===== src/rtl/micro_pkg.sv =====
// Shared definitions for the micro core control path: phase indices,
// sequencer state encoding and default memory timeout.
package micro_pkg;

    localparam int PH_F = 0;
    localparam int PH_R = 1;
    localparam int PH_X = 2;
    localparam int PH_M = 3;
    localparam int PH_W = 4;
    localparam int NUM_PHASES = 5;

    localparam int DEFAULT_TIMEOUT = 16;

    typedef enum logic [2:0] {
        ST_IDLE  = 3'd0,
        ST_F     = 3'd1,
        ST_R     = 3'd2,
        ST_X     = 3'd3,
        ST_M     = 3'd4,
        ST_W     = 3'd5,
        ST_HALT  = 3'd6,
        ST_FAULT = 3'd7
    } seq_state_e;

    // One-hot phase for the five instruction phases; zero everywhere else.
    function automatic logic [NUM_PHASES-1:0] phase_decode(input seq_state_e s);
        logic [NUM_PHASES-1:0] p;
        p = '0;
        case (s)
            ST_F:    p[PH_F] = 1'b1;
            ST_R:    p[PH_R] = 1'b1;
            ST_X:    p[PH_X] = 1'b1;
            ST_M:    p[PH_M] = 1'b1;
            ST_W:    p[PH_W] = 1'b1;
            default: p = '0;
        endcase
        return p;
    endfunction

endpackage


===== src/rtl/phase_sequencer_if.sv =====
// Memory handshake and debug register-read port between the phase sequencer
// and the rest of the core / board.
interface phase_sequencer_if #(
    parameter int DBG_AW = 3
);
    // Handshakes:
    //  memory: mem_req is held high for the whole access; the access completes
    //          in the first cycle where mem_req and mem_rdy are both high.
    //          mem_rdy is ignored whenever mem_req is low.
    //  debug:  dbg_req/dbg_addr are held until dbg_ack; dbg_ack is a one-cycle
    //          grant during which rf_ra_sel steers read port 1 to rf_dbg_addr and
    //          the register data is valid. The requester drops dbg_req next cycle.
    logic              mem_req;
    logic              mem_rdy;
    logic              dbg_req;
    logic [DBG_AW-1:0] dbg_addr;
    logic              dbg_ack;
    logic              rf_ra_sel;
    logic [DBG_AW-1:0] rf_dbg_addr;

    modport master (
        output mem_req,
        input  mem_rdy,
        input  dbg_req,
        input  dbg_addr,
        output dbg_ack,
        output rf_ra_sel,
        output rf_dbg_addr
    );

    modport slave (
        input  mem_req,
        output mem_rdy,
        output dbg_req,
        output dbg_addr,
        input  dbg_ack,
        input  rf_ra_sel,
        input  rf_dbg_addr
    );

endinterface


===== src/rtl/seq_wait_timer.sv =====
// Counts consecutive not-ready cycles of a memory access; flags the cycle in
// which one more wait would reach the TIMEOUT limit.
module seq_wait_timer #(
    parameter int TIMEOUT = 16
) (
    input  logic CLK,
    input  logic n_rst,
    input  logic clr,
    input  logic en,
    output logic expired
);

    localparam int CW = $clog2(TIMEOUT + 1);
    localparam logic [CW-1:0] LAST = CW'(TIMEOUT - 1);

    logic [CW-1:0] count;

    assign expired = (count == LAST);

    always_ff @(posedge CLK or negedge n_rst) begin
        if (!n_rst) begin
            count <= '0;
        end else if (clr) begin
            count <= '0;
        end else if (en && !expired) begin
            count <= count + CW'(1);
        end
    end

endmodule


===== src/rtl/phase_sequencer.sv =====
// Multi-cycle F/R/X/M/W control sequencer with memory wait states, halt,
// run/step modes, timeout fault and register-file read-port-1 debug arbitration.
module phase_sequencer
    import micro_pkg::*;
#(
    parameter int TIMEOUT = DEFAULT_TIMEOUT,
    parameter int DBG_AW  = 3
) (
    input  logic                  CLK,
    input  logic                  n_rst,
    input  logic                  run,
    input  logic                  step,
    input  logic                  hlt,
    input  logic                  mem_op,
    output logic [NUM_PHASES-1:0] phase,
    output logic                  halted,
    output logic                  fault,
    output logic [31:0]           instr_cnt,
    output seq_state_e            dbg_state,
    phase_sequencer_if.master     bus
);

    seq_state_e state_q;
    seq_state_e state_d;
    logic       retire;
    logic       in_access;
    logic       wait_clr;
    logic       wait_en;
    logic       wait_expired;

    assign in_access   = (state_q == ST_F) || (state_q == ST_M);
    assign bus.mem_req = in_access;
    assign dbg_state   = state_q;

    always_comb begin
        state_d = state_q;
        retire  = 1'b0;
        case (state_q)
            ST_IDLE: begin
                if (run || step) state_d = ST_F;
            end
            ST_F: begin
                if (bus.mem_rdy)       state_d = ST_R;
                else if (wait_expired) state_d = ST_FAULT;
            end
            ST_R: begin
                state_d = ST_X;
            end
            ST_X: begin
                // A halt still retires the halting instruction.
                if (hlt) begin
                    state_d = ST_HALT;
                    retire  = 1'b1;
                end else if (mem_op) begin
                    state_d = ST_M;
                end else begin
                    state_d = ST_W;
                end
            end
            ST_M: begin
                if (bus.mem_rdy)       state_d = ST_W;
                else if (wait_expired) state_d = ST_FAULT;
            end
            ST_W: begin
                retire  = 1'b1;
                state_d = run ? ST_F : ST_IDLE;
            end
            ST_HALT:  state_d = ST_HALT;
            ST_FAULT: state_d = ST_FAULT;
            default:  state_d = ST_IDLE;
        endcase
    end

    // The wait count restarts on every new access; mem_rdy wins over expiry.
    assign wait_clr = ((state_d == ST_F) || (state_d == ST_M)) && (state_d != state_q);
    assign wait_en  = in_access && !bus.mem_rdy;

    seq_wait_timer #(
        .TIMEOUT (TIMEOUT)
    ) u_wait_timer (
        .CLK     (CLK),
        .n_rst   (n_rst),
        .clr     (wait_clr),
        .en      (wait_en),
        .expired (wait_expired)
    );

    // Outputs are decoded from the next state so they line up with state_q.
    always_ff @(posedge CLK or negedge n_rst) begin
        if (!n_rst) begin
            state_q   <= ST_IDLE;
            phase     <= '0;
            halted    <= 1'b0;
            fault     <= 1'b0;
            instr_cnt <= '0;
        end else begin
            state_q <= state_d;
            phase   <= phase_decode(state_d);
            halted  <= (state_d == ST_HALT);
            fault   <= (state_d == ST_FAULT);
            if (retire) instr_cnt <= instr_cnt + 32'd1;
        end
    end

    logic              dbg_ack_q;
    logic [DBG_AW-1:0] dbg_addr_q;
    logic              dbg_grant;

    // The core owns read port 1 in R; the ack cycle itself blocks a
    // back-to-back grant, giving a one-cycle gap between debug reads.
    assign dbg_grant = bus.dbg_req && !dbg_ack_q && (state_d != ST_R);

    always_ff @(posedge CLK or negedge n_rst) begin
        if (!n_rst) begin
            dbg_ack_q  <= 1'b0;
            dbg_addr_q <= '0;
        end else begin
            dbg_ack_q <= dbg_grant;
            if (dbg_grant) dbg_addr_q <= bus.dbg_addr;
        end
    end

    assign bus.dbg_ack     = dbg_ack_q;
    assign bus.rf_ra_sel   = dbg_ack_q;
    assign bus.rf_dbg_addr = dbg_addr_q;

endmodule

===== src/flat_wrapper.sv =====
// flat-port wrapper written by rule: the top's interface ports become plain ports
module phase_sequencer_flat import micro_pkg::*;
#(
    parameter int TIMEOUT = DEFAULT_TIMEOUT,
    parameter int DBG_AW  = 3
)
  (CLK, n_rst, run, step, hlt, mem_op, phase, halted, fault, instr_cnt, dbg_state, bus_mem_req, bus_mem_rdy, bus_dbg_req, bus_dbg_addr, bus_dbg_ack, bus_rf_ra_sel, bus_rf_dbg_addr);
  phase_sequencer_if #(.DBG_AW(DBG_AW)) bus_i ();
  input  logic CLK;
  input  logic n_rst;
  input  logic run;
  input  logic step;
  input  logic hlt;
  input  logic mem_op;
  output logic [NUM_PHASES-1:0] phase;
  output logic halted;
  output logic fault;
  output logic [31:0] instr_cnt;
  output seq_state_e dbg_state;
  output wire logic [$bits(bus_i.mem_req)-1:0] bus_mem_req;
  input wire logic [$bits(bus_i.mem_rdy)-1:0] bus_mem_rdy;
  input wire logic [$bits(bus_i.dbg_req)-1:0] bus_dbg_req;
  input wire logic [$bits(bus_i.dbg_addr)-1:0] bus_dbg_addr;
  output wire logic [$bits(bus_i.dbg_ack)-1:0] bus_dbg_ack;
  output wire logic [$bits(bus_i.rf_ra_sel)-1:0] bus_rf_ra_sel;
  output wire logic [$bits(bus_i.rf_dbg_addr)-1:0] bus_rf_dbg_addr;
  assign bus_mem_req = bus_i.mem_req;
  assign bus_i.mem_rdy = bus_mem_rdy;
  assign bus_i.dbg_req = bus_dbg_req;
  assign bus_i.dbg_addr = bus_dbg_addr;
  assign bus_dbg_ack = bus_i.dbg_ack;
  assign bus_rf_ra_sel = bus_i.rf_ra_sel;
  assign bus_rf_dbg_addr = bus_i.rf_dbg_addr;
  phase_sequencer #(.TIMEOUT(TIMEOUT), .DBG_AW(DBG_AW)) u_core (.CLK(CLK), .n_rst(n_rst), .run(run), .step(step), .hlt(hlt), .mem_op(mem_op), .phase(phase), .halted(halted), .fault(fault), .instr_cnt(instr_cnt), .dbg_state(dbg_state), .bus(bus_i));
endmodule

===== config.mk =====
export PLATFORM = ihp-sg13g2
export DESIGN_NAME = phase_sequencer_flat
export DESIGN_NICKNAME = d
export VERILOG_FILES = /design/src/rtl/micro_pkg.sv /design/src/rtl/phase_sequencer_if.sv /design/src/rtl/seq_wait_timer.sv /design/src/rtl/phase_sequencer.sv /design/src/flat_wrapper.sv
export SDC_FILE = /design/constraint.sdc
export NUM_CORES = 1
export LEC_CHECK = 0
export CAP_MARGIN = 30
export CORE_MARGIN = 30
export CORE_UTILIZATION = 61
export CTS_CLUSTER_SIZE = 8
export DETAILED_ROUTE_END_ITERATION = 16
export DONT_BUFFER_PORTS = 1
export GPL_TIMING_DRIVEN = 0
export HOLD_SLACK_MARGIN = 0.08
export PLACE_DENSITY_LB_ADDON = 0.05
export SETUP_SLACK_MARGIN = 0.05
export SLEW_MARGIN = 20
export SYNTH_ARGS = -nofsm -noshare
export SYNTH_HDL_FRONTEND = slang
export SYNTH_SLANG_ARGS = --single-unit

===== constraint.sdc =====
create_clock -name CLK -period 1.65 [get_ports CLK]
set_input_delay 0.165 -clock CLK [delete_from_list [all_inputs] [get_ports CLK]]
set_output_delay 0.165 -clock CLK [all_outputs]
set_load 0.02 [all_outputs]

==> summary.md, run 1 <==
Timing
• **Worst-Margin Slew** 339 ps
• **final cycle utilization of the critical path** 92.5%
• **Slew Viols, Final** 0
• **total negative setup slack** 0 ps
• **final setup fails** 0
• **unrepaired setup endpoints after global routing** no
• **max-fanout violation count** 0
• **achievable clock frequency** 655 MHz
• **worst relative slew slack** 86.5%
• **Final min period** 1530 ps
• **final-report hold violation count** 0
• **Final Skew** 7.79 ps

Die
• **Die Height** 145 um
• **I/O pins** 59
• **area of the placeable core** 7030 um2
• **die area** 21,000 um2
• **die width** 145 um
• **Cell Rows** 22
• **initial cell density of the core** 62.4%
• **Well Taps** 0

Layout
• **# fillers** 302
• **share of cells above drive strength 1** 14.3%
• **filler-free cell count of the finished design** 280
• **post-route design area** 4930 um2
• **P&R area growth vs syn** 12.5%
• **combined flip-flop and latch cell area** 2510 um2
• **number of nets in the layout** 288
• **multi-input gate area in the final layout** 1740 um2
• **n_diodes** 0

Global route
• **Overall Global Routing Usage** 5.37%
• **largest net degree at the start of global routing** 48
• **antenna violations before repair** 0
• **wire length of the first global-routing pass** 12,700 um
• **vias in the first global route** 1,774
• **overflow left after global routing** 0

Clocking
• **number of buffers on the longest clock path** 2
• **clock insertion delay at the later pin of the skew report** 230 ps
• **clock transition at the register clock pins on the worst setup and hold paths after CTS** 50 ps
• **number of H-tree levels** 3
• **clock tree from TritonCTS** built
• **number of buffers created by CTS** 9
• **clock tree root driver cell** sg13g2_buf_4
• **CTS Sinks** 51

Synth
• **sequential element share of the synthesized area** 57.0%
• **Unique masters post-synth** 29
• **leading post-synthesis cells by cell area** sg13g2_dfrbpq_1 (57%), sg13g2_xnor2_1 (7.3%), sg13g2_nand2_1 (3.6%)
• **top cell type by total area after synthesis** sg13g2_dfrbpq_1
• **Mapped Area** 4380 um2
• **total number of yosys warnings** 1
• **flip-flop and latch count after synthesis** 51
• **mean cell area of the mapped netlist** 19.1 um2
• **share of the synthesized area in the top cell type** 57.0%
• **number of nets produced by synthesis** 241
• **Syn Inst Count** 230

Placed design
• **Cell Count Post-Placement** 234
• **detailed-placement wirelength estimate** 6030 um
• **weighted congestion reported at the end of routability-driven placement** 0.518
• **cell area after placement** 4410 um2
• **Port-buffer cells** 0

Setup path
• **class of the most critical setup path** flip-flop to flip-flop
• **capturing element type of the critical path** flip-flop
• **Crit Path Max Fanout** 6
• **Worst EP arrival** 1640 ps
• **Data required, critical path** 1760 ps
• **setup slack of the worst register-to-register path** 120 ps
• **element type at the critical path start** flip-flop

Run status
• **status** completed

Detailed routing
• **drc violations** 0
• **total routed wire length on the Metal2 layer** 4750 um
• **via density per instance** 6.39
• **total wire length** 8350 um
• **per-cell routed wire length** 29.8 um
• **top metal layer carrying routed signals** Metal4
• **via total after detailed routing** 1,788
• **Metal4 WL** 188 um
• **Metal3 wire len** 3410 um
• **1st-pass router iterations** 4
• **number of design-rule violations left by the first detailed-router iteration** 125
• **number of nets with antenna violations after routing** 0

Flow run
• **max-capacitance violation count** 0

Pwr
• **P_leak** 0.161 uW
• **PD cells** 767 nW/um2
• **worst supply voltage drop on vdd** 7.61 mV

Hold path
• **worst hold-check path type** primary input to flip-flop

[power breakdown]
part | switching [uW] | internal, uW
Sequential | 274 | 2030
Combinational | 538 | 474
Clock | 260 | 210
Total | 1070 | 2710
[worst max-delay path, stage by stage, from the launching register on]
cell and delay (ps):
sg13g2_dfrbpq_1 280, sg13g2_nand4_1 160, sg13g2_buf_2 120, sg13g2_nor2_1 80, sg13g2_and4_1 170, sg13g2_buf_1 140, sg13g2_and3_2 190, sg13g2_nand4_1 160
sg13g2_xnor2_1 120
[what timing repair did]
| action | in CTS | in global routing |
|---|---|---|
| pin swaps | 4 | 4 |
| hold buffers | 6 | 0 |
| resized for setup | 7 | 15 |
| endpoints found under the setup margin | 24 | 22 |
| setup buffers | 16 | 4 |
| endpoints found under the hold margin | 51 | 0 |
[synth_stat cells]
master / n
sg13g2_buf_2: 1
sg13g2_a21o_1: 3
sg13g2_dfrbpq_1: 51
sg13g2_nand4_1: 8
sg13g2_nor4_1: 1
sg13g2_and3_1: 3
sg13g2_nor3_2: 1
sg13g2_xnor2_1: 22
sg13g2_a21oi_2: 1
sg13g2_buf_8: 1
sg13g2_nor4_2: 2
sg13g2_and4_1: 3
sg13g2_nand3_1: 10
sg13g2_mux2_1: 5
sg13g2_nor2b_1: 2
sg13g2_and2_1: 7
sg13g2_nand3b_1: 3
sg13g2_xor2_1: 10
sg13g2_a21oi_1: 7
sg13g2_buf_4: 2
sg13g2_nand2_1: 22
sg13g2_inv_1: 14
sg13g2_a221oi_1: 6
sg13g2_buf_1: 4
sg13g2_nand2b_1: 4
sg13g2_nor2_1: 12
sg13g2_o21ai_1: 12
sg13g2_or2_1: 2
sg13g2_nor3_1: 11
[cell families (layout without fill, tap and decap cells)]
group                     after synthesis  in the layout  share of synthesized area, %
and+or+nand+nor                        91             91                          19.4
DFF                                    51             51                          57.0
xor gates and xnor gates               32             32                          10.6
AOI/OAI and AO/OA                      29             29                          7.12
muxes                                   5              5                          2.07
buffers and inverters                  22             72                          3.81
[final cells by class]
class,instances,share of cell area [%]
buffer,8,1.88
clock buffer,9,2.65
clock inverter,5,0.552
inverter,14,1.55
multi-input combinational,157,35.3
sequential,51,51.0
timing repair buffer,36,7.10
[state kept, by name, indices dropped and copies added (netlist names)]
signal	cells
u_core.bus.dbg_ack	1
u_core.bus.rf_dbg_addr	3
u_core.dbg_state	3
u_core.fault	1
u_core.halted	1
u_core.instr_cnt	32
u_core.phase	5
u_core.u_wait_timer.count	5
[placed cells by master (no fill, tap or decap)]
master / instances
sg13g2_o21ai_1: 12
sg13g2_xor2_1: 10
sg13g2_mux2_1: 5
sg13g2_nor4_2: 2
sg13g2_buf_1: 25
sg13g2_nand2b_2: 1
sg13g2_a21oi_2: 2
sg13g2_nand3_1: 10
sg13g2_nand2_1: 21
sg13g2_nand2_2: 1
sg13g2_nor2_1: 12
sg13g2_nor3_1: 10
sg13g2_nand2b_1: 3
sg13g2_or2_1: 2
sg13g2_dfrbpq_1: 43
sg13g2_inv_1: 19
sg13g2_and2_1: 7
sg13g2_and4_2: 1
sg13g2_and3_2: 1
sg13g2_a21oi_1: 6
sg13g2_a221oi_1: 6
sg13g2_buf_8: 2
sg13g2_dfrbpq_2: 8
sg13g2_and4_1: 2
sg13g2_nor2b_1: 2
sg13g2_buf_2: 8
sg13g2_nand4_1: 8
sg13g2_nor3_2: 2
sg13g2_a21o_1: 3
sg13g2_and3_1: 2
sg13g2_nand3b_1: 3
sg13g2_buf_4: 12
sg13g2_xnor2_1: 22
sg13g2_nor4_1: 1
sg13g2_dlygate4sd3_1: 6
[routing by layer]
| layer | up-vias | global-route usage (%) |
|---|---|---|
| Metal5 | - | 0 |
| Metal4 | 0 | 0.0846 |
| Metal3 | 43 | 8.12 |
| Metal2 | 818 | 14.0 |
| Metal1 | 927 | - |
[worst paths after layout]
kind                                                             to  depth (start not counted)                                      from
min in group asynchronous           u_core.instr_cnt[6]$_DFFE_PN0P_                          1                                     n_rst
max reg2reg                        u_core.instr_cnt[21]$_DFFE_PN0P_                          8           u_core.instr_cnt[8]$_DFFE_PN0P_
min reg2reg                u_core.u_wait_timer.count[4]$_DFFE_PN0P_                          1  u_core.u_wait_timer.count[4]$_DFFE_PN0P_
min                                 u_core.instr_cnt[0]$_DFFE_PN0P_                          4                                       hlt
max                                u_core.instr_cnt[21]$_DFFE_PN0P_                          8           u_core.instr_cnt[8]$_DFFE_PN0P_
max in group asynchronous          u_core.instr_cnt[30]$_DFFE_PN0P_                          4                                     n_rst
[metrics by stage]
step / worst slack, ps / utilization, % / hold slack [ps] / total power, uW
6_report: 124 / 70.2 / 216 / 3780
5_1_grt: 18.9 / 70.2 / 213 / 3970
4_1_cts: 50.5 / 68.4 / 160 / 3730
3_5_place_dp: -198 / 62.8 / 266 / 3160
3_3_place_gp: 39.2 / 62.4 / 266 / 3100
2_1_floorplan: 262 / - / 254 / 2910
(Power assumes the default switching activity.)
==> inputs of run 2 (changes only) <==
--- a/config.mk
+++ b/config.mk
@@ -5,7 +5,9 @@
 export SDC_FILE = /design/constraint.sdc
 export NUM_CORES = 1
 export LEC_CHECK = 0
+export ABC_AREA = 1
 export CAP_MARGIN = 30
+export CORE_ASPECT_RATIO = 1.75
 export CORE_MARGIN = 30
 export CORE_UTILIZATION = 61
 export CTS_CLUSTER_SIZE = 8
@@ -18,4 +20,5 @@
 export SLEW_MARGIN = 20
 export SYNTH_ARGS = -nofsm -noshare
 export SYNTH_HDL_FRONTEND = slang
+export SYNTH_HIERARCHICAL = 1
 export SYNTH_SLANG_ARGS = --single-unit
==> summary.md, run 2 <==
Run status
• **status** finished with violations
• **failing checks** negative setup slack

Clocking
• **number of buffers created by CTS** 9
• **clock insertion delay at the later pin of the skew report** 230 ps
• **clock transition at the register clock pins on the worst setup and hold paths after CTS** 50 ps
• **CTS Sinks** 51
• **clock tree root driver cell** sg13g2_buf_4
• **number of H-tree levels** 3
• **clock tree from TritonCTS** built
• **number of buffers on the longest clock path** 2

Global route
• **overflow left after global routing** 0
• **Metal4 capacity usage during global routing** 0.132%
• **antenna violations before repair** 0
• **global routing usage on Metal2** 19.7%
• **vias in the first global route** 2,033
• **wire length of the first global-routing pass** 14,600 um
• **Global Route Metal3 Usage** 7.13%
• **Overall Global Routing Usage** 6.29%
• **largest net degree at the start of global routing** 21
• **Most Used Layer, Global Route** Metal2

Detailed routing
• **number of design-rule violations left by the first detailed-router iteration** 153
• **total wire length** 10,000 um
• **via density per instance** 6.12
• **1st-pass router iterations** 4
• **drc violations** 0
• **number of nets with antenna violations after routing** 0
• **per-cell routed wire length** 28.1 um
• **via total after detailed routing** 2,184

Layout
• **# fillers** 266
• **filler-free cell count of the finished design** 357
• **registers with the highest flip-flop counts** u_core/instr_cnt: 32 flops, u_core/phase: 5 flops, u_core/u_wait_timer/count: 5 flops
• **P&R area growth vs syn** 25.4%
• **register with the most flip-flops** u_core/instr_cnt
• **flip-flop count of the largest register after layout** 32
• **commonest cells after routing, fill and taps aside** sg13g2_buf_1 (67), sg13g2_inv_1 (36), sg13g2_dfrbpq_1 (33), sg13g2_nand2_1 (26), sg13g2_nand2_2 (21)
• **most frequent standard cell in the layout excluding fill and tap cells** sg13g2_buf_1
• **post-route design area** 5560 um2
• **n_diodes** 0
• **number of nets in the layout** 363
• **share of cells above drive strength 1** 24.9%

Timing
• **final cycle utilization of the critical path** 113%
• **Final Skew** 6.52 ps
• **Final min period** 1860 ps
• **max-fanout violation count** 0
• **Worst-Margin Slew** 231 ps
• **final-report hold violation count** 0
• **achievable clock frequency** 537 MHz
• **final setup fails** 10
• **Slew Viols, Final** 0
• **worst relative slew slack** 90.8%
• **worst setup margin** -212 ps
• **unrepaired setup endpoints after global routing** yes

Setup path
• **Data required, critical path** 1760 ps
• **Worst EP arrival** 1970 ps
• **capturing element type of the critical path** flip-flop
• **element type at the critical path start** flip-flop
• **class of the most critical setup path** flip-flop to flip-flop
• **library cell contributing the largest single delay on the critical path** sg13g2_dfrbpq_2
• **most prevalent standard cell on the critical path** sg13g2_nand2_2
• **Crit Path Max Fanout** 7
• **delay of the slowest cell on the worst path** 260 ps
• **crit path cell chain** nand2_2, nor2_2, nand2_2, nand2_2, nand2_2, nor2_2, buf_1, nand2_2, nor3_2, nand2_2, nor2b_2, nand2_2, nor2_2, nand2_2, nor2b_2, nand3b_1, nor2b_2, nand2_2, xnor2_1

Synth
• **Main synth FF type** sg13g2_dfrbpq_1
• **sequential element share of the synthesized area** 56.4%
• **Mapped Area** 4430 um2
• **mean cell area of the mapped netlist** 17.0 um2
• **Syn Inst Count** 261
• **top cell type by total area after synthesis** sg13g2_dfrbpq_1
• **flip-flop and latch count after synthesis** 51
• **Unique masters post-synth** 25
• **most frequent cells after synthesis** sg13g2_dfrbpq_1 (51), sg13g2_nand2_1 (36), sg13g2_inv_1 (32)
• **share of the synthesized area in the top cell type** 56.4%
• **leading post-synthesis cells by cell area** sg13g2_dfrbpq_1 (56%), sg13g2_nand2_1 (5.9%), sg13g2_xnor2_1 (5.9%)
• **number of nets produced by synthesis** 272
• **cell with the most instances after synthesis** sg13g2_dfrbpq_1
• **total number of yosys warnings** 5

Die
• **Cell Rows** 29
• **Die Height** 173 um
• **I/O pins** 59
• **die width** 124 um
• **Well Taps** 0
• **die area** 21,500 um2
• **initial cell density of the core** 63.3%
• **area of the placeable core** 7000 um2

Placed design
• **weighted congestion reported at the end of routability-driven placement** 0.519
• **cell area after placement** 4450 um2
• **Cell Count Post-Placement** 262
• **Port-buffer cells** 0
• **detailed-placement wirelength estimate** 6300 um

Flow run
• **max-capacitance violation count** 0

Pwr
• **PD cells** 672 nW/um2
• **worst supply voltage drop on vdd** 13.0 mV
• **P_leak** 0.129 uW

Hold path
• **worst hold-check path type** primary input to flip-flop

-- run 2: report_power, final --
group	internal [uW]	switching, uW
Combinational	359	516
Sequential	2050	323
Clock	224	263
-- run 2: critical path, delay by kind of cell (launching register included) --
family / cells / cell delay, ps
and+or+nand+nor: 17 / 1290
xor gates and xnor gates: 1 / 90
DFF: 1 / 260
buffers and inverters: 1 / 100
-- run 2: area by class of cell --
cell class | instances | area, um2 | area share, %
buffer | 1 | 7.26 | 0.131
clock buffer | 11 | 145 | 2.61
clock inverter | 5 | 27.2 | 0.490
inverter | 34 | 198 | 3.56
multi-input combinational | 175 | 1910 | 34.3
sequential | 51 | 2530 | 45.6
timing repair buffer | 80 | 740 | 13.3
-- run 2: final timing paths --
| path | from | endpoint | slack [ps] | depth (start not counted) |
|---|---|---|---|---|
| setup / recovery | u_core/dbg_state[0]$_DFF_PN0_ | u_core/instr_cnt[22]$_DFFE_PN0P_ | -210 | 19 |
| setup reg to reg | u_core/dbg_state[0]$_DFF_PN0_ | u_core/instr_cnt[22]$_DFFE_PN0P_ | -210 | 19 |
| min in group asynchronous | n_rst | u_core/instr_cnt[21]$_DFFE_PN0P_ | 460 | 1 |
| hold / removal | bus_mem_rdy | u_core/u_wait_timer/count[0]$_DFFE_PN0P_ | 110 | 3 |
| hold reg to reg | u_core/u_wait_timer/count[4]$_DFFE_PN0P_ | u_core/u_wait_timer/count[4]$_DFFE_PN0P_ | 280 | 2 |
| max in group asynchronous | n_rst | u_core/instr_cnt[8]$_DFFE_PN0P_ | 630 | 3 |
-- run 2: cell families (layout without fill, tap and decap cells) --
family | after synthesis | in the layout | synth area share [%]
mux | 3 | 3 | 1.23
flops | 51 | 51 | 56.4
simple gates | 128 | 128 | 25.8
xor+xnor | 25 | 25 | 8.19
buf+inv | 35 | 131 | 4.42
compound gates | 19 | 19 | 3.97
-- run 2: stage by stage --
stage,hold slack (ps),setup slack (ps),total power (uW),utilization (%),TNS [ps]
floorplan,254,-95.4,2790,-,-189
global placement,264,-336,2970,63.4,-2690
detailed placement,269,-331,2990,63.5,-2950
CTS,102,-129,3670,78.0,-841
global route,106,-340,3920,79.4,-2950
finish,112,-212,3730,79.4,-968
-- run 2: what timing repair did --
action,in CTS,in global routing
hold buffers,7,0
setup endpoints to repair,21,25
endpoints found under the hold margin,19,0
cloned,0,0
pin swaps,19,20
setup buffers,87,24
resized for setup,36,28
-- run 2: layer usage --
layer / vias to the layer above / routed length, um
Metal5: - / 29
Metal4: 2 / 577
Metal3: 84 / 3370
Metal2: 1014 / 6060
Metal1: 1084 / -
==> inputs of run 3 (changes only) <==
--- a/config.mk
+++ b/config.mk
@@ -16,7 +16,7 @@
 export GPL_TIMING_DRIVEN = 0
 export HOLD_SLACK_MARGIN = 0.08
 export PLACE_DENSITY_LB_ADDON = 0.05
-export SETUP_SLACK_MARGIN = 0.05
+export SKIP_CTS_REPAIR_TIMING = 1
 export SLEW_MARGIN = 20
 export SYNTH_ARGS = -nofsm -noshare
 export SYNTH_HDL_FRONTEND = slang
==> summary.md, run 3 (synthesis gave the netlist of run 2 again) <==
Run status
• **status** finished with violations
• **failing checks** max-fanout violations, negative setup slack

Timing
• **final-report hold violation count** 0
• **unrepaired setup endpoints after global routing** yes
• **achievable clock frequency** 536 MHz
• **final setup fails** 9
• **worst setup margin** -215 ps
• **final cycle utilization of the critical path** 113%
• **final hold slack** 111 ps
• **Final min period** 1860 ps
• **Slew Viols, Final** 0
• **Final Skew** 5.95 ps
• **max-fanout violation count** 2
• **Worst-Margin Slew** 321 ps
• **worst relative slew slack** 87.2%

Die
• **Cell Rows** 29
• **die area** 21,500 um2
• **I/O pins** 59
• **area of the placeable core** 7000 um2
• **Well Taps** 0
• **initial cell density of the core** 63.3%
• **Die Height** 173 um
• **die width** 124 um

Clocking
• **number of buffers created by CTS** 9
• **CTS Sinks** 51
• **clock transition at the register clock pins on the worst setup and hold paths after CTS** 50 ps
• **clock tree root driver cell** sg13g2_buf_4
• **number of H-tree levels** 3
• **clock tree from TritonCTS** built
• **clock insertion delay at the later pin of the skew report** 230 ps
• **number of buffers on the longest clock path** 2

Placed design
• **Cell Count Post-Placement** 262
• **weighted congestion reported at the end of routability-driven placement** 0.519
• **cell area after placement** 4450 um2
• **Port-buffer cells** 0
• **detailed-placement wirelength estimate** 6300 um

Setup path
• **Data required, critical path** 1760 ps
• **termination of the worst setup path** u_core/instr_cnt[22]$_DFFE_PN0P_
• **Worst EP arrival** 1980 ps
• **most prevalent standard cell on the critical path** sg13g2_nand2_2
• **element type at the critical path start** flip-flop
• **Crit Path Max Fanout** 5
• **largest delay contributor family on the critical path** simple AND/OR/NAND/NOR gates
• **Reg2Reg Depth** 18
• **Critical path origin** u_core/dbg_state[1]$_DFF_PN0_
• **class of the most critical setup path** flip-flop to flip-flop
• **Critical Path Stages** 18
• **setup slack of the worst register-to-register path** -210 ps
• **library cell contributing the largest single delay on the critical path** sg13g2_dfrbpq_2
• **capturing element type of the critical path** flip-flop
• **reg-to-reg startpoint** u_core/dbg_state[1]$_DFF_PN0_
• **crit path cell chain** nand2_2, nor2_2, nand2_2, nand2_2, nand2_2, nor2_2, nand2_2, nor3_2, nand2_2, nor2b_2, nand2_2, nor2_2, nand2_2, nor2b_2, nand3b_1, nor2b_2, nand2_2, xnor2_1
• **worst flop-to-flop path endpoint** u_core/instr_cnt[22]$_DFFE_PN0P_
• **Buffers & Inverters on Critical Path** 0
• **delay of the slowest cell on the worst path** 260 ps

Detailed routing
• **total routed wire length on the Metal2 layer** 5530 um
• **Metal3 wire len** 2930 um
• **top metal layer carrying routed signals** Metal4
• **Metal4 WL** 234 um
• **via total after detailed routing** 1,850
• **1st-pass router iterations** 4
• **drc violations** 0
• **number of design-rule violations left by the first detailed-router iteration** 112
• **via density per instance** 6.07
• **per-cell routed wire length** 28.5 um
• **number of nets with antenna violations after routing** 0
• **total wire length** 8700 um

Layout
• **share of cells above drive strength 1** 23.9%
• **number of nets in the layout** 311
• **filler-free cell count of the finished design** 305
• **n_diodes** 0
• **post-route design area** 5060 um2
• **most frequent standard cell in the layout excluding fill and tap cells** sg13g2_inv_1
• **flip-flop count of the largest register after layout** 32
• **registers with the highest flip-flop counts** u_core/instr_cnt: 32 flops, u_core/phase: 5 flops, u_core/u_wait_timer/count: 5 flops
• **commonest cells after routing, fill and taps aside** sg13g2_inv_1 (36), sg13g2_dfrbpq_1 (33), sg13g2_nand2_1 (29), sg13g2_buf_1 (23)
• **register with the most flip-flops** u_core/instr_cnt
• **core occupancy in the finished layout** 72.3%
• **P&R area growth vs syn** 14.2%

Pwr
• **worst supply voltage drop on vdd** 13.6 mV
• **PD cells** 706 nW/um2
• **P_leak** 0.149 uW

Global route
• **wire length of the first global-routing pass** 12,000 um
• **vias in the first global route** 1,647
• **largest net degree at the start of global routing** 52
• **antenna violations before repair** 0
• **overflow left after global routing** 0
• **Overall Global Routing Usage** 5.22%

Hold path
• **HP Start** bus_mem_rdy
• **worst hold-check path type** primary input to flip-flop

Flow run
• **max-capacitance violation count** 0

## run 3: cell types whose count changed in the layout (fill, tap and decap cells not counted), sizes merged
cell         before  now
dlygate4sd3       7    5
buf              85   35
## run 3: power by group
part	internal (uW)	switching, uW
registers	2050	320
logic	277	436
clock network	224	265
total	2550	1020
## run 3: through the flow
stage	TNS, ps	setup slack, ps	total power, uW
CTS	-3420	-362	3480
global placement	-2690	-336	2970
global route	-2510	-325	3750
finish	-900	-215	3570
floorplan	-189	-95.4	2790
detailed placement	-2950	-331	2990
## run 3: worst min-delay path, stage by stage
cell	delay [ps]
sg13g2_a21oi_1	50
sg13g2_nand4_1	60
sg13g2_nand2_1	40
## run 3: final cells by class
| class | count | area [um2] |
|---|---|---|
| buffer | 1 | 7.26 |
| clock buffer | 11 | 145 |
| clock inverter | 5 | 27.2 |
| sequential | 51 | 2530 |
| timing repair buffer | 28 | 296 |
| inverter | 34 | 198 |
| fill | 315 | 1940 |
| multi-input combinational | 175 | 1860 |
## run 3: layer usage
layer,track usage (%),up-vias
Metal5,0,-
Metal4,0,0
Metal3,6.37,36
Metal2,15.8,837
Metal1,-,977
## run 3: how the worst min path moves through the flow
stage	endpoint	slack, ps	depth (start not counted)
finish	u_core/u_wait_timer/count[0]$_DFFE_PN0P_	110	3
floorplan	u_core/u_wait_timer/count[4]$_DFFE_PN0P_	250	2
CTS	u_core/phase[1]$_DFF_PN0_	40	0
global route	u_core/phase[1]$_DFF_PN0_	100	1
detailed placement	u_core/u_wait_timer/count[4]$_DFFE_PN0P_	270	2
global placement	u_core/u_wait_timer/count[4]$_DFFE_PN0P_	260	2
